[src/rtl/i2s_clk_gen.sv]
`default_nettype none
// ============================================================================
// Module   : i2s_clk_gen
// Purpose  : I2S/TDM clock and framing generator. Derives SCKI, BCK and
//            LRCK/frame-sync from mck and emits bit/slot indices plus BCK
//            edge strobes for the serializer/deserializer. Runtime config
//            (BCK ratio, slot width, slot count, frame format) is taken via a
//            level req / pulse ack handshake and applied on a frame boundary.
// Ports    : mck, rst (async, active-high), en (sync run enable)
//            cfg_req/cfg_ack handshake, cfg_bck_div, cfg_slot_bits,
//            cfg_num_slots, cfg_mode (0=I2S, 1=LJ, 2=TDM LJ, 3=TDM I2S)
//            scki, bck, lrck, bit_idx, slot_idx, bck_fall, bck_rise,
//            frame_start
// Revision : 1.0 - initial release
// ============================================================================
module i2s_clk_gen #(
  parameter int SCKI_DIV      = 2,
  parameter int DIV_W         = 4,
  parameter int BIT_W         = 6,
  parameter int SLOT_W        = 4,
  parameter int DEF_BCK_DIV   = 1,
  parameter int DEF_SLOT_BITS = 31,
  parameter int DEF_NUM_SLOTS = 1,
  parameter int DEF_MODE      = 0
) (
  input  logic              mck,
  input  logic              rst,
  input  logic              en,
  input  logic              cfg_req,
  input  logic [DIV_W-1:0]  cfg_bck_div,
  input  logic [BIT_W-1:0]  cfg_slot_bits,
  input  logic [SLOT_W-1:0] cfg_num_slots,
  input  logic [1:0]        cfg_mode,
  output logic              cfg_ack,
  output logic              scki,
  output logic              bck,
  output logic              lrck,
  output logic [BIT_W-1:0]  bit_idx,
  output logic [SLOT_W-1:0] slot_idx,
  output logic              bck_fall,
  output logic              bck_rise,
  output logic              frame_start
);

  localparam int SC_HALF = SCKI_DIV / 2;
  // Keep the SCKI counter at least one bit wide even when it never counts.
  localparam int SC_W = (SC_HALF > 1) ? $clog2(SC_HALF) : 1;
  localparam logic [SC_W-1:0] C_SC_TERM = SC_W'(SC_HALF - 1);

  localparam logic [1:0] C_MODE_I2S     = 2'd0;
  localparam logic [1:0] C_MODE_LJ      = 2'd1;
  localparam logic [1:0] C_MODE_TDM_LJ  = 2'd2;

  // Active configuration
  logic [DIV_W-1:0]  r_bck_div_a;
  logic [BIT_W-1:0]  r_slot_bits_a;
  logic [SLOT_W-1:0] r_num_slots_a;
  logic [1:0]        r_mode_a;

  logic [SC_W-1:0]   r_scnt;
  logic [DIV_W-1:0]  r_dcnt;

  logic              w_bck_term;
  logic              w_fall;
  logic              w_rise;
  logic              w_bit_wrap;
  logic              w_slot_wrap;
  logic              w_frame;
  logic              w_apply;
  logic              w_lrck_nxt;
  logic              w_lrck_idle;
  logic [BIT_W-1:0]  w_bit_nxt;
  logic [SLOT_W-1:0] w_slot_nxt;
  logic [SLOT_W-1:0] w_slot_after;
  logic [SLOT_W:0]   w_half;

  always_comb begin
    w_bck_term  = (r_dcnt == r_bck_div_a);
    w_fall      = w_bck_term & bck;
    w_rise      = w_bck_term & ~bck;
    w_bit_wrap  = (bit_idx == r_slot_bits_a);
    w_slot_wrap = (slot_idx == r_num_slots_a);
    w_bit_nxt   = w_bit_wrap ? '0 : bit_idx + 1'b1;
    w_slot_nxt  = slot_idx;
    if (w_bit_wrap) begin
      w_slot_nxt = w_slot_wrap ? '0 : slot_idx + 1'b1;
    end
    // Slot that follows the one being entered; I2S switches lrck for it
    // one bit early.
    w_slot_after = (w_slot_nxt == r_num_slots_a) ? '0 : w_slot_nxt + 1'b1;
    w_frame      = w_fall & w_bit_wrap & w_slot_wrap;
    w_half       = ({1'b0, r_num_slots_a} + 1'b1) >> 1;
    // While idle, I2S lrck rests at the level it has for slot 0.
    w_lrck_idle  = (r_mode_a == C_MODE_I2S) && (w_half == '0);

    w_lrck_nxt = lrck;
    case (r_mode_a)
      C_MODE_I2S: begin
        if (w_bit_nxt == r_slot_bits_a) begin
          w_lrck_nxt = ({1'b0, w_slot_after} >= w_half);
        end
      end
      C_MODE_LJ: begin
        if (w_bit_wrap) begin
          w_lrck_nxt = ({1'b0, w_slot_nxt} >= w_half);
        end
      end
      C_MODE_TDM_LJ: begin
        w_lrck_nxt = (w_bit_nxt == '0) && (w_slot_nxt == '0);
      end
      default: begin
        w_lrck_nxt = (w_bit_nxt == r_slot_bits_a) && (w_slot_nxt == r_num_slots_a);
      end
    endcase

    // Stopped: apply immediately. Running: only on the frame boundary so
    // the frame in progress completes at the old rate.
    w_apply = cfg_req & (~en | w_frame);
  end

  always_ff @(posedge mck or posedge rst) begin
    if (rst) begin
      r_bck_div_a   <= DIV_W'(DEF_BCK_DIV);
      r_slot_bits_a <= BIT_W'(DEF_SLOT_BITS);
      r_num_slots_a <= SLOT_W'(DEF_NUM_SLOTS);
      r_mode_a      <= 2'(DEF_MODE);
      r_scnt        <= '0;
      r_dcnt        <= '0;
      cfg_ack       <= 1'b0;
      scki          <= 1'b0;
      bck           <= 1'b0;
      lrck          <= 1'b0;
      bit_idx       <= '0;
      slot_idx      <= '0;
      bck_fall      <= 1'b0;
      bck_rise      <= 1'b0;
      frame_start   <= 1'b0;
    end else begin
      cfg_ack <= w_apply;
      if (w_apply) begin
        r_bck_div_a   <= cfg_bck_div;
        r_slot_bits_a <= cfg_slot_bits;
        r_num_slots_a <= cfg_num_slots;
        r_mode_a      <= cfg_mode;
      end

      if (!en) begin
        r_scnt      <= '0;
        r_dcnt      <= '0;
        scki        <= 1'b0;
        bck         <= 1'b0;
        lrck        <= w_lrck_idle;
        bit_idx     <= '0;
        slot_idx    <= '0;
        bck_fall    <= 1'b0;
        bck_rise    <= 1'b0;
        frame_start <= 1'b0;
      end else begin
        if (r_scnt == C_SC_TERM) begin
          r_scnt <= '0;
          scki   <= ~scki;
        end else begin
          r_scnt <= r_scnt + 1'b1;
        end

        if (w_bck_term) begin
          r_dcnt <= '0;
          bck    <= ~bck;
        end else begin
          r_dcnt <= r_dcnt + 1'b1;
        end

        bck_fall    <= w_fall;
        bck_rise    <= w_rise;
        frame_start <= w_frame;

        if (w_fall) begin
          bit_idx  <= w_bit_nxt;
          slot_idx <= w_slot_nxt;
          lrck     <= w_lrck_nxt;
        end
      end
    end
  end

endmodule
`default_nettype wire

[config.mk]
export PLATFORM = asap7
export DESIGN_NAME = i2s_clk_gen
export DESIGN_NICKNAME = d
export VERILOG_FILES = /design/src/rtl/i2s_clk_gen.sv
export SDC_FILE = /design/constraint.sdc
export NUM_CORES = 1
export LEC_CHECK = 0
export BUFFER_PORTS_ARGS = -buffer_cell BUFx4_ASAP7_75t_R
export CAP_MARGIN = 20
export CORE_UTILIZATION = 45
export CORNER = BC
export DETAILED_ROUTE_END_ITERATION = 8
export PLACE_DENSITY_LB_ADDON = 0.15
export SLEW_MARGIN = 20
export SYNTH_ARGS = -nofsm -noshare
export SYNTH_HDL_FRONTEND = slang
export SYNTH_SLANG_ARGS = --single-unit
[constraint.sdc]
# times in ps, capacitances in fF
create_clock -name mck -period 270 [get_ports mck]
set_input_delay 27 -clock mck [delete_from_list [all_inputs] [get_ports mck]]
set_output_delay 27 -clock mck [all_outputs]
set_load 0.5 [all_outputs]
[asap7_excerpts/config.mk]
# Some lines of asap7/config.mk
# A value set with ?= is a default, which the design's own settings replace.
export DONT_USE_CELLS          = *x1p*_ASAP7* *xp*_ASAP7*
export DONT_USE_CELLS          += SDF* ICG*
export MIN_ROUTING_LAYER       ?= M2
export MIN_CLK_ROUTING_LAYER   ?= M4
export MAX_ROUTING_LAYER       ?= M7
[asap7_excerpts/tech.lef]
# Some lines of asap7/lef/asap7_tech_1x_201209.lef
LAYER M2
  TYPE ROUTING ;
  DIRECTION HORIZONTAL ;
  WIDTH 0.018 ;
  PITCH 0.045 0.036 ;
END M2
LAYER M3
  TYPE ROUTING ;
  DIRECTION VERTICAL ;
  PITCH 0.036 ;
  WIDTH 0.018 ;
END M3
LAYER M4
  TYPE ROUTING ;
  DIRECTION HORIZONTAL ;
  PITCH 0.048 ;
  WIDTH 0.024 ;
END M4
LAYER M5
  TYPE ROUTING ;
  DIRECTION VERTICAL ;
  PITCH 0.048 ;
  WIDTH 0.024 ;
END M5
LAYER M6
  TYPE ROUTING ;
  DIRECTION HORIZONTAL ;
  PITCH 0.064 ;
  WIDTH 0.032 ;
END M6
LAYER M7
  TYPE ROUTING ;
  DIRECTION VERTICAL ;
  PITCH 0.064 ;
  WIDTH 0.032 ;
  TYPE ROUTING ;
  DIRECTION VERTICAL ;
END M7
# Some lines of asap7/lef/asap7sc7p5t_28_R_1x_220121a.lef
SITE asap7sc7p5t
  CLASS CORE ;
  SIZE 0.054 BY 0.270 ;
END asap7sc7p5t
[asap7_excerpts/setRC.tcl]
# Some lines of asap7/setRC.tcl
# kohm/um and fF/um, for estimates until the routed wires are extracted.
set_layer_rc -layer M2 -resistance 4.62311E-02 -capacitance 1.84542E-01
set_layer_rc -layer M3 -resistance 3.63251E-02 -capacitance 1.53955E-01
set_layer_rc -layer M4 -resistance 2.03083E-02 -capacitance 1.89434E-01
set_layer_rc -layer M5 -resistance 1.93005E-02 -capacitance 1.71593E-01
set_layer_rc -layer M6 -resistance 1.18619E-02 -capacitance 1.76146E-01
set_layer_rc -layer M7 -resistance 1.25311E-02 -capacitance 1.47030E-01
set_wire_rc -signal -resistance 3.23151E-02 -capacitance 1.73323E-01
set_wire_rc -clock -resistance 5.13971E-02 -capacitance 1.44549E-01
[asap7_excerpts/cells.lib]
/* Excerpt of the cell library that the flow read, with its values unchanged. Cells: for some kinds
   of gate, the type with the most instances after synthesis of the first run. It also covers part
   of the worst setup path after synthesis of the first run. Some of that path's arcs have their
   delay table, with only the index points near the path's slews and loads. All files have the units
   and conditions of the first. Other cells, attributes and tables are omitted. */
/* asap7/lib/NLDM/asap7sc7p5t_INVBUF_RVT_FF_nldm_220122.lib.gz */
library (asap7sc7p5t_INVBUF_RVT_FF_nldm_211120) {
  delay_model : table_lookup;
  capacitive_load_unit (1,ff);
  leakage_power_unit : "1pW";
  time_unit : "1ps";
  voltage_unit : "1V";
  nom_temperature : 0;
  nom_voltage : 0.77;
  operating_conditions (PVT_0P77V_0C) {
    process : 1;
    temperature : 0;
    voltage : 0.77;
  }
  lu_table_template (delay_template_7x7_x1) {
    variable_1 : input_net_transition;
    variable_2 : total_output_net_capacitance;
  }
  cell (BUFx6f_ASAP7_75t_R) {
    area : 0.1458;
    pin (Y) {
      direction : output;
      function : "A";
      timing () {
        related_pin : "A";
        timing_sense : positive_unate;
        timing_type : combinational;
        cell_rise (delay_template_7x7_x1) {
          index_1 ("5, 10");
          index_2 ("2.88, 5.76");
          values ( \
            "11.1796, 12.8783", \
            "12.7552, 14.4453" \
          );
        }
      }
    }
    pin (A) {
      direction : input;
      capacitance : 1.33316;
      rise_capacitance : 1.33316;
      fall_capacitance : 1.32962;
    }
  }
  cell (INVx1_ASAP7_75t_R) {
    area : 0.04374;
    leakage_power () {
      value : 32.6162;
    }
    pin (Y) {
      direction : output;
      function : "!A";
    }
    pin (A) {
      direction : input;
      capacitance : 0.683716;
      rise_capacitance : 0.683678;
      fall_capacitance : 0.683716;
    }
  }
}
/* asap7/lib/NLDM/asap7sc7p5t_OA_RVT_FF_nldm_211120.lib.gz */
library (asap7sc7p5t_OA_RVT_FF_nldm_211120) {
  lu_table_template (delay_template_7x7_x1) {
    variable_1 : input_net_transition;
    variable_2 : total_output_net_capacitance;
  }
  cell (OA211x2_ASAP7_75t_R) {
    area : 0.11664;
    pin (Y) {
      direction : output;
      function : "(A1 * B * C) + (A2 * B * C)";
      timing () {
        related_pin : "A1";
        timing_sense : positive_unate;
        timing_type : combinational;
        cell_rise (delay_template_7x7_x1) {
          index_1 ("5, 10, 20");
          index_2 ("1.44, 2.88, 5.76");
          values ( \
            "19.359, 22.2435, 27.0076", \
            "20.7787, 23.5675, 28.3545", \
            "23.5121, 26.3686, 31.1376" \
          );
        }
      }
    }
    pin (A1) {
      direction : input;
      capacitance : 0.541166;
      rise_capacitance : 0.536639;
      fall_capacitance : 0.541166;
    }
    pin (A2) {
      direction : input;
      capacitance : 0.570419;
      rise_capacitance : 0.570067;
      fall_capacitance : 0.570419;
    }
    pin (B) {
      direction : input;
      capacitance : 0.437017;
      rise_capacitance : 0.437017;
      fall_capacitance : 0.430291;
    }
    pin (C) {
      direction : input;
      capacitance : 0.447261;
      rise_capacitance : 0.447261;
      fall_capacitance : 0.439142;
    }
  }
}
/* asap7/lib/NLDM/asap7sc7p5t_SIMPLE_RVT_FF_nldm_211120.lib.gz */
library (asap7sc7p5t_SIMPLE_RVT_FF_nldm_250407) {
  lu_table_template (delay_template_7x7) {
    variable_1 : input_net_transition;
    variable_2 : total_output_net_capacitance;
  }
  cell (AND2x2_ASAP7_75t_R) {
    area : 0.08748;
    cell_leakage_power : 91.3895;
    leakage_power () {
      value : 91.3895;
    }
    pin (Y) {
      direction : output;
      function : "(A * B)";
    }
    pin (A) {
      direction : input;
      capacitance : 0.565527;
      rise_capacitance : 0.565527;
      fall_capacitance : 0.554236;
    }
    pin (B) {
      direction : input;
      capacitance : 0.577011;
      rise_capacitance : 0.576139;
      fall_capacitance : 0.577011;
    }
  }
  cell (AND5x1_ASAP7_75t_R) {
    area : 0.11664;
    pin (Y) {
      direction : output;
      function : "(A * B * C * D * E)";
      timing () {
        related_pin : "C";
        timing_sense : positive_unate;
        timing_type : combinational;
        cell_rise (delay_template_7x7) {
          index_1 ("5, 10, 20, 40");
          index_2 ("5.76, 11.52");
          values ( \
            "42.0192, 57.9313", \
            "42.8791, 58.7997", \
            "44.4403, 60.3535", \
            "47.2935, 63.2605" \
          );
        }
      }
    }
    pin (A) {
      direction : input;
      capacitance : 0.565781;
      rise_capacitance : 0.563914;
      fall_capacitance : 0.565781;
    }
    pin (B) {
      direction : input;
      capacitance : 0.521039;
      rise_capacitance : 0.521039;
      fall_capacitance : 0.510908;
    }
    pin (C) {
      direction : input;
      capacitance : 0.519626;
      rise_capacitance : 0.519626;
      fall_capacitance : 0.508592;
    }
    pin (D) {
      direction : input;
      capacitance : 0.519304;
      rise_capacitance : 0.519304;
      fall_capacitance : 0.507665;
    }
    pin (E) {
      direction : input;
      capacitance : 0.560405;
      rise_capacitance : 0.560405;
      fall_capacitance : 0.547897;
    }
  }
  cell (NAND2x1_ASAP7_75t_R) {
    area : 0.08748;
    pin (Y) {
      direction : output;
      function : "(!A) + (!B)";
      timing () {
        related_pin : "B";
        timing_sense : negative_unate;
        timing_type : combinational;
        cell_rise (delay_template_7x7) {
          index_1 ("20, 40");
          index_2 ("0.72, 1.44, 2.88");
          values ( \
            "10.0462, 12.84, 17.2648", \
            "13.3297, 16.99, 22.7989" \
          );
        }
      }
    }
    pin (A) {
      direction : input;
      capacitance : 1.07898;
      rise_capacitance : 1.07898;
      fall_capacitance : 1.04531;
    }
    pin (B) {
      direction : input;
      capacitance : 1.08055;
      rise_capacitance : 1.07894;
      fall_capacitance : 1.08055;
    }
  }
}
/* asap7/lib/NLDM/asap7sc7p5t_SEQ_RVT_FF_nldm_220123.lib */
library (asap7sc7p5t_SEQ_RVT_FF_nldm_220123) {
  lu_table_template (delay_template_7x7) {
    variable_1 : input_net_transition;
    variable_2 : total_output_net_capacitance;
  }
  cell (DFFASRHQNx1_ASAP7_75t_R) {
    area : 0.37908;
    leakage_power () {
      value : 190.671;
    }
    pin (QN) {
      direction : output;
      function : "IQN";
      timing () {
        related_pin : "CLK";
        timing_sense : non_unate;
        timing_type : rising_edge;
        cell_rise (delay_template_7x7) {
          index_1 ("5, 10, 20");
          index_2 ("1.44, 2.88, 5.76, 11.52");
          values ( \
            "40.4758, 46.3054, 55.9834, 72.4464", \
            "42.001, 47.8334, 57.5094, 74.0094", \
            "44.7092, 50.5411, 60.2201, 76.7139" \
          );
        }
      }
    }
    pin (CLK) {
      direction : input;
      capacitance : 0.503152;
      rise_capacitance : 0.503152;
      fall_capacitance : 0.502958;
    }
    pin (D) {
      direction : input;
      capacitance : 0.623429;
      rise_capacitance : 0.623429;
      fall_capacitance : 0.620511;
    }
    pin (RESETN) {
      direction : input;
      capacitance : 0.802909;
      rise_capacitance : 0.802909;
      fall_capacitance : 0.800303;
    }
    pin (SETN) {
      direction : input;
      capacitance : 1.16446;
      rise_capacitance : 1.16211;
      fall_capacitance : 1.16446;
    }
    ff (IQN,IQNN) {
      clear : "!SETN";
      clocked_on : "CLK";
      next_state : "!D";
      preset : "!RESETN";
    }
  }
}
# Yosys cells after proc, flatten, opt, wreduce, memory -nomap -nowiden
# Index checks and enable logic that the tools add are counted.
classes:
  addsub: 6
  reduce_logical: 8
  bitwise: 9
  mux: 24
  eq_ne: 12
  order_cmp: 2
ops:
  columns: ["op", "n"]
  rows:
  - ["two-way mux 4 bit", 7]
  - ["two-way mux 6 bit", 3]
  - ["two-way mux 1 bit", 13]
  - ["adder 4 x 1 -> 4 bit, second input constant", 3]
  - ["== test 4 bit", 3]
  - ["== test 6 bit", 2]
  - ["greater-or-equal comparator 4 bit", 2]
  - ["adder 6 x 1 -> 6 bit, second input constant", 1]
  - ["logical NOT 6 bit", 1]
  - ["adder 4 x 1 -> 5 bit, second input constant", 1]
  - ["AND 1 bit", 5]
  - ["logical NOT 5 bit", 1]
  - ["logical NOT 4 bit", 1]
  - ["!= test 2 x 1 -> 1 bit, second input constant", 2]
  - ["logical AND 1 bit", 3]
  - ["!= test 3 x 2 -> 1 bit, second input constant", 1]
  - ["!= test 3 bit, second input constant", 1]
  - ["NOT 1 bit", 3]
  - ["one-hot mux 1 bit (3 select lines)", 1]
  - ["AND reduction 3 bit", 1]
  - ["== test 2 x 1 -> 1 bit, second input constant", 1]
  - ["== test 2 bit, second input constant", 1]
  - ["logical NOT 2 bit", 1]
  - ["!= test 2 bit, second input constant", 1]
  - ["other kinds (2)", 2]
word_totals:
  word_cells: 76
  regBits: 38
  input_bits: 20
  out_inout_bits: 17

# Depth between registers and ports, before layout
# Gate-level depths: netlist of the first run.
logic_depth:
  ltp_word: 10
  ltp_mapped: 11
  depth_no_buf: 9

# Worst setup path before layout of the first run
# OpenSTA, ideal clock, no wires.
synth_path:
  path_kind: "register -> register"
  startpoint: "reg r_slot_bits_a[1]"
  endpoint: "reg lrck"
  t_required_ps: 255.2
  period_less_slack_ps: 280.9
  setup_slack_ps: -10.9
  setup_ps: 14.8
  t_arrival_ps: 266.1
  n_path_buf: 1
  path_stages_with_launch: 11
  path_cell_list: "DFFASRHQNx1 -> INVx1 -> NAND2x1 -> AND5x1 -> AND5x1 -> OR2x2 -> BUFx6f -> OA22x2 -> AO31x2 -> AND5x1 -> OA211x2"
synth_via:
  elab_chain_len: 9
  elab_cells_between_ends: 21
  cone_classes: "1 x add/sub; 2 x order compare; 5 x eq/ne; 8 x mux; 5 x reduce/logical"
synth_lines:
  columns: ["element", "line_no", "source"]
  rows:
  - ["start: declaration", "56", "logic [BIT_W-1:0] r_slot_bits_a;"]
  - ["start signal: assignment", "124", "r_slot_bits_a <= BIT_W'(DEF_SLOT_BITS);"]
  - ["start signal: assignment", "142", "r_slot_bits_a <= cfg_slot_bits;"]
  - ["== test 6 bit", "81", "w_bit_wrap = (bit_idx == r_slot_bits_a);"]
  - ["two-way mux 4 bit", "85", "if (w_bit_wrap) begin"]
  - ["adder 4 x 1 -> 4 bit / == test 4 bit (equally long branches)", "90, 112", null]
  - ["two-way mux 4 bit", "90", "w_slot_after = (w_slot_nxt == r_num_slots_a) ? '0 : w_slot_nxt + 1'b1;"]
  - ["greater-or-equal comparator 4 bit", "100", "w_lrck_nxt = ({1'b0, w_slot_after} >= w_half);"]
  - ["two-way mux 1 bit", "99", "if (w_bit_nxt == r_slot_bits_a) begin"]
  - ["one-hot mux 1 bit (3 select lines)", "97", "case (r_mode_a)"]
  - ["two-way mux 1 bit", "177", "if (w_fall) begin"]
  - ["two-way mux 1 bit", "147", "if (!en) begin"]
  - ["end signal: assignment", "152", "lrck <= w_lrck_idle;"]
  - ["end signal: assignment", "180", "lrck <= w_lrck_nxt;"]
  - ["end: declaration", "37", "output logic lrck,"]
# Parallel ways exist; a longest one is shown, timed or not. The select of a mux whose other input is x is not followed.
# A chain may end at the register's enable or synchronous reset.

# Final worst setup path of the first run
layout_path:
  startpoint: "reg r_slot_bits_a[0]"
  endpoint: "reg lrck"
# The elaborated chain is that of the path after synthesis.

# The excerpt's cells in the synthesized netlist of the first run
synth_cell_usage:
  columns: ["cell_type", "n", "total_area_um2"]
  rows:
  - ["DFFASRHQNx1", 37, 14.026]
  - ["INVx1", 31, 1.356]
  - ["AND2x2", 23, 2.012]
  - ["NAND2x1", 22, 1.925]
  - ["OA211x2", 13, 1.516]
  - ["AND5x1", 6, 0.700]
  - ["BUFx6f", 5, 0.729]
  - ["other types (36)", 223, 23.911]
  - ["total", 360, 46.175]

# Cell delays on the worst setup path before layout of the first run
# OpenSTA, ideal clock, no wires.
synth_launch:
  path_kind: "register -> register"
  launch_clock_arrival_ps: 0.0
synth_path_arcs:
  columns: ["cell_type", "arc", "edge_in_out", "input_transition_ps", "fanout", "load_fF", "cell_delay_ps"]
  rows:
  - ["DFFASRHQNx1", "CLK->QN", "rise->rise", 0.0, 6, 4.64, 50.7]
  - ["INVx1", "A->Y", "rise->fall", 37.5, 5, 3.31, 19.4]
  - ["NAND2x1", "B->Y", "fall->rise", 24.3, 3, 1.74, 14.7]
  - ["AND5x1", "A->Y", "rise->rise", 17.1, 4, 2.38, 32.3]
  - ["AND5x1", "C->Y", "rise->rise", 21.8, 5, 3.04, 37.2]
  - ["OR2x2", "B->Y", "rise->rise", 25.6, 1, 1.33, 18.7]
  - ["BUFx6f", "A->Y", "rise->rise", 8.0, 7, 5.46, 13.6]
  - ["OA22x2", "A1->Y", "rise->rise", 8.8, 1, 1.15, 17.3]
  - ["AO31x2", "A3->Y", "rise->rise", 8.0, 1, 0.52, 14.7]
  - ["AND5x1", "C->Y", "rise->rise", 7.2, 1, 0.54, 28.0]
  - ["OA211x2", "A1->Y", "rise->rise", 11.3, 1, 0.62, 19.5]
synth_capture:
  t_arrival_ps: 266.1
  t_required_ps: 255.2
  setup_slack_ps: -10.9

==> results of run 1 <==
-- worst register-to-register path, delay by kind of cell (launching register included) --
family	cells	stage delay (ps)
buffers and inverters	1	21
and+or+nand+nor	4	92
DFF	1	60
AOI/OAI and AO/OA	4	81
xor gates and xnor gates	1	28
-- flip-flops by register name, indices dropped and copies added, names as in the netlist --
register       count
r_dcnt             4
bck                1
slot_idx           4
bit_idx            6
r_num_slots_a      4
r_bck_div_a        4
cfg_ack            1
r_slot_bits_a      6
bck_fall           1
lrck               1
scki               1
r_mode_a           2
bck_rise           1
frame_start        1
-- cells in the final DEF, fill, tap and decap left out, drive strengths merged --
master	Yosys	final
AO31	1	1
AND2	23	23
AOI22	4	4
OA21	22	22
BUF	28	130
OAI22	3	3
DFFASRHQN	37	37
AO221	6	6
NAND2	22	22
NOR3	1	1
TIEHI	1	37
INV	36	38
AO21	23	23
AND3	19	19
OR2	17	17
OR4	11	11
AO22	8	8
AOI211	1	1
XOR2	12	12
AOI21	7	7
OA211	13	13
NAND3	1	1
AND5	6	6
OR3	17	17
XNOR2	8	8
AO32	3	3
NOR2	9	9
AO33	2	2
OR5	4	4
OA31	3	3
OA22	1	1
MAJ	1	1
AND4	6	6
OAI21	4	4
-- metal layers --
| metal | vias up | track usage | part of all wire |
|---|---|---|---|
| M6 | 0 | 0 | 0 |
| M3 | 324 | 0.202 | 0.52 |
| M1 | 1516 | - | - |
| M2 | 2160 | 0.211 | 0.34 |
| M4 | 42 | 0.0196 | 0.11 |
| M5 | 0 | 0.0264 | 0.034 |
| M7 | - | 0 | 0 |
-- through the flow --
| stage | hold WS [ps] | setup WS (ps) | util | instances | TNS (ps) |
|---|---|---|---|---|---|
| 6_report | 2.38 | -15.7 | 0.605 | 574 | -15.7 |
| 5_1_grt | 0.139 | -19.3 | 0.605 | 574 | -25.2 |
| 4_1_cts | 0.607 | -11.5 | 0.599 | 569 | -11.5 |
| 3_5_place_dp | 46.5 | -17.4 | 0.578 | 553 | -17.4 |
| 3_3_place_gp | 45.2 | -13.7 | 0.578 | 553 | -13.7 |
| 2_1_floorplan | 29.9 | -5.85 | - | 396 | -5.85 |
-- final cells by class --
type	instances	area, µm²	area share
Timing Repair Buffer	124	12.1	0.198
Inverter	36	1.75	0.0287
Tie cell	37	1.62	0.0265
Clock buffer	6	0.598	0.00980
Tap cell	74	2.16	0.0354
Multi-Input combinational cell	258	28.6	0.469
Sequential cell	37	14.0	0.230
Clock inverter	2	0.190	0.00311
-- worst max-delay path by stage --
| stage | startpoint | endpoint | slack [ps] | cells after the start |
|---|---|---|---|---|
| floorplan | bit_idx[0] | lrck | -6 | 10 |
| global placement | r_slot_bits_a[0] | lrck | -14 | 9 |
| detailed placement | bit_idx[0] | lrck | -17 | 9 |
| CTS | bit_idx[0] | lrck | -11 | 10 |
| global route | bit_idx[0] | lrck | -19 | 10 |
| finish | r_slot_bits_a[0] | lrck | -16 | 10 |
-- cell families after synthesis --
family                   Yosys count  share of synthesized area
AO/OA/AOI/OAI                    101                      0.257
flip-flops                        37                      0.304
other                              1                   0.000947
adder cells (fa/ha/maj)            1                    0.00284
AND/OR/NAND/NOR                  136                      0.273
buffers and inverters             64                     0.0925
XOR/XNOR                          20                     0.0698
-- repair_timing --
item	in CTS	in global routing
gates cloned	0	2
hold buffers	0	1
gates resized for setup	7	7
hold endpoints to repair	0	1
endpoints found under the setup margin	1	16
pin swaps	14	12
setup buffers	8	2
-- power by group --
group / switching (mW) / leakage (nW) / internal, mW / total, mW
clock: 0.0835 / 0.593 / 0.0564 / 0.140
combinational: 0.0980 / 36.5 / 0.125 / 0.223
sequential: 0.0178 / 4.10 / 0.165 / 0.182
==> impl_metrics.ini, run 1 <==
[timing]
report.final.slew_viol_count = 0
period_share = 1.06
slew_headroom = 0.562
fmax_ghz = 3.50
rsz0062_at_grt = true
fin_worst_skew_ps = 5.36
setup_violations = 1
tightestPinTransition_ps = 140
hold_viol = 0
setup_slack_ps = -15.7
finalCriticalPeriod_ps = 286

[floorplan]
rows = 37
start_util = 0.458
die_y_um = 12.1
io_pins = 37
die_area_um2 = 147
core_area_um2 = 101
die_x_um = 12.1

[place]
io_buffers = 36
gp_congestion = 0.657
placed_cell_area_um2 = 58.3
hpwl_um = 910

[route]
wl_m3_um = 620
m4_length_um = 128
vias_per_cell = 7.04
drt-initial-drc-count = 66
drc = 0
vias = 4042
dr.pass1.iters = 4
drt_wl_total_um = 1190
drt-wirelength-per-cell_um = 2.08
ant_nets = 0
drt-m2-wl_um = 403

[cts]
htree_levels = 2
cts.clk_slew.worst_paths_ps = 32
cts-root-buf = BUFx2
clock_path_buffers = 2
cts_made_buffers = 5
cts_tree = done
clk-insertion-delay-late_ps = 42
numClockSinks = 37

[worst_hold_path]
holdPathEnd = r_bck_div_a[3]
worstHoldPathCells = 2
hold_start = cfg_bck_div[3]
hold_path.class = primary input to flop

[yosys]
yosysWarnings = 1
yosysMostFrequentCell = DFFASRHQNx1
synth_seq_cells = 37
ys_seq_area_frac = 0.304
synth.cell_area_um2 = 46.2
synth-main-ff-cell = DFFASRHQNx1
ys_top_cells_by_area = DFFASRHQNx1 30%, OA21x2 4.9%, AND2x2 4.4%, AO21x1 4.4%, NAND2x1 4.2%
synth_area_per_cell_um2 = 0.128
synth_common_cells = 37 x DFFASRHQNx1, 31 x INVx1, 23 x AND2x2, 23 x AO21x1
syn_inst = 360
yosys.area.top_type_share = 0.304
synth_cell_types = 43
synth_top_cell_by_area = DFFASRHQNx1
ys_async_sr_fraction = 1.00

[run_status]
violations = negative setup slack
status = complete, but fails checks

[global_route]
grt_pass1_wl_um = 1800
grt_pass1_vias = 3662
grt_max_degree = 20
grt_usage = 0.0945
grt_overflow = 0

[critical_path]
crit_chain = XNOR2x2 > NAND2x2 > OR3x2 > BUFx3 > OA31x2 > OR3x1 > OA211x2 > OA21x2 > OR5x1 > OA211x2
endpoint_kind = flop
reg2reg_slack_ps = -16
rr_worst_depth = 10
timing.critical_path.mode_cell = OA211x2
r2r-end = lrck
path_class = flop to flop
cpPeakStageDelay_ps = 60
crit_arrival_ps = 324
crit_buf_inv = 1
cp_slowest_cell = DFFASRHQNx1
r2r-start = r_slot_bits_a[0]
start_kind = flop
crit_path_max_fanout = 8
path_delay_family = simple AND/OR/NAND/NOR gates
cp.required_ps = 309

[power_and_ir_drop]
peakVddDrop_v = 0.00300
finalPower_mw = 0.545
power.density_nw_per_um2 = 8940
p_leak_nw = 41.2

[final_layout]
finish.net_count = 519
layout-drive-gt1-share = 0.510
antenna_cells = 0
nFillCells = 582
area_growth_pct = 32.1
final_area_um2 = 61.0

[run]
drv_cap = 0
(Power assumes the default switching activity.)
==> run 2: changes to the inputs <==
- CORE_UTILIZATION: 45 -> 43
- REMOVE_ABC_BUFFERS: unset -> 1
==> run 2 against run 1 <==
  * The run still ends with negative setup slack unresolved
  * Clock skew fell by 0.69 ps
  * Clock-buffer cell count did not move
  * Setup slack improved by 8.2 ps
==> impl_metrics.ini, run 2 (synthesis gave the netlist of run 1 again) <==
[run_status]
status = complete, but fails checks
violations = negative setup slack

[cts]
clock_path_buffers = 2
cts_tree = done
clk-insertion-delay-late_ps = 42
cts.clk_slew.worst_paths_ps = 27
cts-root-buf = BUFx2
numClockSinks = 37
cts_made_buffers = 5
htree_levels = 2

[global_route]
grt_usage = 0.0912
grt_pass1_wl_um = 1770
grt_max_degree = 38
grt_pass1_vias = 3598
grt_overflow = 0

[floorplan]
die_x_um = 12.4
rows = 38
core_area_um2 = 106
die_area_um2 = 153
start_util = 0.436
die_y_um = 12.4
io_pins = 37

[critical_path]
path_delay_family = simple AND/OR/NAND/NOR gates
crit_buf_inv = 3
cp.required_ps = 300
crit_arrival_ps = 307
path_class = flop to flop
crit_path_max_fanout = 7
endpoint_kind = flop
cpPeakStageDelay_ps = 46
cp_slowest_cell = DFFASRHQNx1
crit_chain = BUFx6f > XOR2x2 > INVx1 > AND3x1 > BUFx6f > AO21x1 > AO21x1 > AND5x1 > AND5x1 > OR5x1 > OA211x2
start_kind = flop

[final_layout]
layout-drive-gt1-share = 0.499
area_growth_pct = 31.0
final_area_um2 = 60.5
antenna_cells = 0
final_common_cell = BUFx3
layout_common_cells = 74 x BUFx3, 37 x DFFASRHQNx1, 37 x TIEHIx1, 36 x BUFx4, 30 x INVx1
utilization = 0.572
reg_top3 = bit_idx: 6 flops, r_slot_bits_a: 6 flops
finish.net_count = 516

[timing]
setup_violations = 1
hold_viol = 0
setup_slack_ps = -7.52
tightestPinTransition_ps = 91.6
rsz0062_at_grt = true
finalSetupTns_ps = -7.52
report.final.slew_viol_count = 0
finalCriticalPeriod_ps = 278
fmax_ghz = 3.60
slew_headroom = 0.714
whs_ps = 3.31
fin_worst_skew_ps = 4.67
period_share = 1.03

[power_and_ir_drop]
internal_power_mw = 0.322
power_frac_comb = 0.432
p_leak_nw = 40.4
finalPower_mw = 0.512
power.density_nw_per_um2 = 8460
pwr-share-seq = 0.350
pwr-share-clk = 0.218
p_sw_frac = 0.371
p_switching_mw = 0.190
peakVddDrop_v = 0.00250

[route]
vias_per_cell = 6.91
drt-initial-drc-count = 59
drt_wl_total_um = 1120
drt-m2-wl_um = 433
m4_length_um = 89
wl_m3_um = 567
drc = 0
drt-wirelength-per-cell_um = 1.96
vias = 3957
dr.pass1.iters = 4
ant_nets = 0

[place]
hpwl_um = 861
io_buffers = 36
gp_congestion = 0.603
placed_cell_area_um2 = 58.0

[run]
drv_cap = 0

[worst_hold_path]
hold_path.class = primary input to flop
run 2: layer usage:
layer | part of all wire | GRT usage | vias up
M1 | - | - | 1512
M2 | 0.39 | 0.207 | 2175
M3 | 0.51 | 0.194 | 236
M4 | 0.079 | 0.0179 | 34
M5 | 0.028 | 0.0242 | 0
M6 | 0 | 0 | 0
M7 | 0 | 0 | -
run 2: worst paths after layout:
check / from / to / slack [ps] / depth (start not counted)
setup reg to reg: bit_idx[3] / lrck / -8 / 11
min in group asynchronous: rst / r_mode_a[0] / 16 / 3
setup / recovery: bit_idx[3] / lrck / -8 / 11
max in group asynchronous: rst / r_slot_bits_a[1] / 205 / 3
hold / removal: cfg_bck_div[3] / r_bck_div_a[3] / 3 / 2
hold reg to reg: scki / scki / 48 / 1
run 2: area by class of cell:
class | instances | area [µm²]
Fill cell | 605 | 45.3
Multi-Input combinational cell | 259 | 28.6
Sequential cell | 37 | 14.0
Timing Repair Buffer | 120 | 11.6
Tap cell | 76 | 2.22
Inverter | 36 | 1.71
Tie cell | 37 | 1.62
Clock buffer | 6 | 0.437
Clock inverter | 2 | 0.175
run 2: power groups by stage:
stage | Clock [mW] | Sequential (mW) | Combinational, mW
after global routing | 0.120 | 0.180 | 0.229
final | 0.111 | 0.179 | 0.221
after global placement | 0 | 0.184 | 0.209
after CTS | 0.114 | 0.179 | 0.217
after floorplan | 0 | 0.191 | 0.143
after detailed placement | 0 | 0.184 | 0.210
run 2: per-stage QoR:
stage	instances	worst slack, ps
final	573	-7.52
after detailed placement	555	-20.1
after global placement	555	-17.5
after floorplan	368	-60.1
after CTS	570	-7.16
after global routing	573	-13.6
run 2: repair_timing:
item,CTS,global route
gates resized for setup,9,6
pin swaps,23,3
hold buffers,0,1
setup buffers,6,2
endpoints found under the setup margin,1,12
gates cloned,1,0
endpoints found under the hold margin,0,1
==> run 3: changes to the inputs <==
- GPL_TIMING_DRIVEN: unset -> 0
- SLEW_MARGIN: 20 -> unset
==> run 3 against run 2 <==
  * The run still ends with negative setup slack unresolved
  * Sequential power is essentially flat
  * Critical path depth decreased by 1
  * Register-to-register slack lost 9 ps
  * Setup slack got worse by 9.3 ps
  * First-iteration DRC count up 95%
  * Clock power barely moved
  * Clock skew fell by 0.52 ps
  * Combinational power decreased by 4%
  * Die area stayed put
  * Clock-buffer cell count stayed put
  * Utilization decreased by 0.96 points
  * Critical path type unchanged
==> impl_metrics.ini, run 3 (synthesis gave the netlist of run 1 again) <==
[run_status]
status = complete, but fails checks
violations = negative setup slack

[cts]
clock_path_buffers = 2
cts_tree = done
cts-root-buf = BUFx2
htree_levels = 2
cts_made_buffers = 5
clk-insertion-delay-late_ps = 41
numClockSinks = 37
cts.clk_slew.worst_paths_ps = 28

[place]
place_worst_setup_slack_ps = -97.7
io_buffers = 36
gp_congestion = 0.587
hpwl_um = 767
dp_cells = 482

[final_layout]
area_growth_pct = 28.8
antenna_cells = 0
finish.net_count = 496
reg_top3 = bit_idx: 6 flops, r_slot_bits_a: 6 flops
layout_common_cells = 46 x BUFx3, 37 x DFFASRHQNx1, 37 x TIEHIx1, 36 x BUFx4, 27 x INVx1
final_common_cell = BUFx3
layout-drive-gt1-share = 0.495
finalNonFillerCells = 553
utilization = 0.562
nFillCells = 606

[route]
drt-initial-drc-count = 115
drc = 0
drt_wl_total_um = 1180
m4_length_um = 113
wl_m3_um = 611
dr.pass1.iters = 4
vias = 3996
drt-m2-wl_um = 413
drt-wirelength-per-cell_um = 2.13
vias_per_cell = 7.23
ant_nets = 0

[floorplan]
die_area_um2 = 153
die_x_um = 12.4
io_pins = 37
core_area_um2 = 106
rows = 38
start_util = 0.436
die_y_um = 12.4

[timing]
tightestPinTransition_ps = 83.7
report.final.slew_viol_count = 0
hold_viol = 0
period_share = 1.06
slew_headroom = 0.739
fin_worst_skew_ps = 4.16
rsz0062_at_grt = true
setup_slack_ps = -16.8
finalCriticalPeriod_ps = 287
fmax_ghz = 3.49
setup_violations = 1

[critical_path]
crit_arrival_ps = 318
cp.required_ps = 301
crit_path_max_fanout = 8
reg2reg_slack_ps = -17
endpoint_kind = flop
start_kind = flop
rr_worst_depth = 10
path_class = flop to flop

[global_route]
grt_max_degree = 20
grt_pass1_vias = 3633
grt_usage = 0.0956
grt_overflow = 0
grt_pass1_wl_um = 1830

[worst_hold_path]
hold_path.class = primary input to async pin

[power_and_ir_drop]
power.density_nw_per_um2 = 8510
p_leak_nw = 38.7
peakVddDrop_v = 0.00320
finalPower_mw = 0.506

[run]
drv_cap = 0
## run 3: final cells by class
cell class,instances,area [µm²],share of cell area
multi-input combinational,261,29.6,0.497
sequential,37,14.0,0.236
timing repair buffer,97,9.58,0.161
tap,76,2.22,0.0373
inverter,36,1.79,0.0302
tie,37,1.62,0.0272
clock buffer,6,0.437,0.00736
clock inverter,2,0.175,0.00294
timing repair inverter,1,0.0583,0.000981
## run 3: power by group
part | internal, mW | total (mW) | switching, mW | leakage [nW]
combinational | 0.116 | 0.213 | 0.0978 | 34.2
sequential | 0.165 | 0.181 | 0.0167 | 4.10
clock | 0.0347 | 0.111 | 0.0768 | 0.391
total | 0.315 | 0.506 | 0.191 | 38.7
## run 3: path summary, 6_finish.rpt
| check | start | end |
|---|---|---|
| worst max-delay path | slot_idx[0] | lrck |
| worst min-delay path | rst | r_bck_div_a[3] |
| worst max register to register | slot_idx[0] | lrck |
| worst min register to register | scki | scki |
| max in group asynchronous | rst | r_slot_bits_a[1] |
| min in group mck | en | r_dcnt[1] |
## run 3: per-layer routing
metal  global-route usage  share of wire
M7                      0              0
M6                      0              0
M5                 0.0259          0.036
M4                 0.0237          0.096
M3                  0.208           0.52
M2                  0.206           0.35
## run 3: critical path, stage by stage, from the launching register on
cell and delay [ps]:
DFFASRHQNx1 53, BUFx3 21, BUFx3 20, OR2x2 20, OR4x1 28, OAI22x1 16, AO22x2 30, MAJx2 23
OR3x1 11, AND5x1 30, OA211x2 20
## run 3: per-stage QoR
step           hold slack, ps  instance area, µm²  setup TNS [ps]
6_report                 4.70                59.5           -16.8
5_1_grt                  3.16                59.5           -68.5
4_1_cts                 0.440                58.5           -14.8
3_5_place_dp             45.9                51.4           -1531
3_3_place_gp             45.1                51.1           -1556
2_1_floorplan            25.8                45.2            -559
## run 3: what timing repair did
| action | CTS | global route |
|---|---|---|
| setup endpoints to repair | 19 | 16 |
| hold buffers | 0 | 5 |
| endpoints found under the hold margin | 0 | 5 |
| pin swaps | 37 | 7 |
| cloned | 4 | 0 |
| resized for setup | 33 | 3 |
| setup buffers | 48 | 6 |
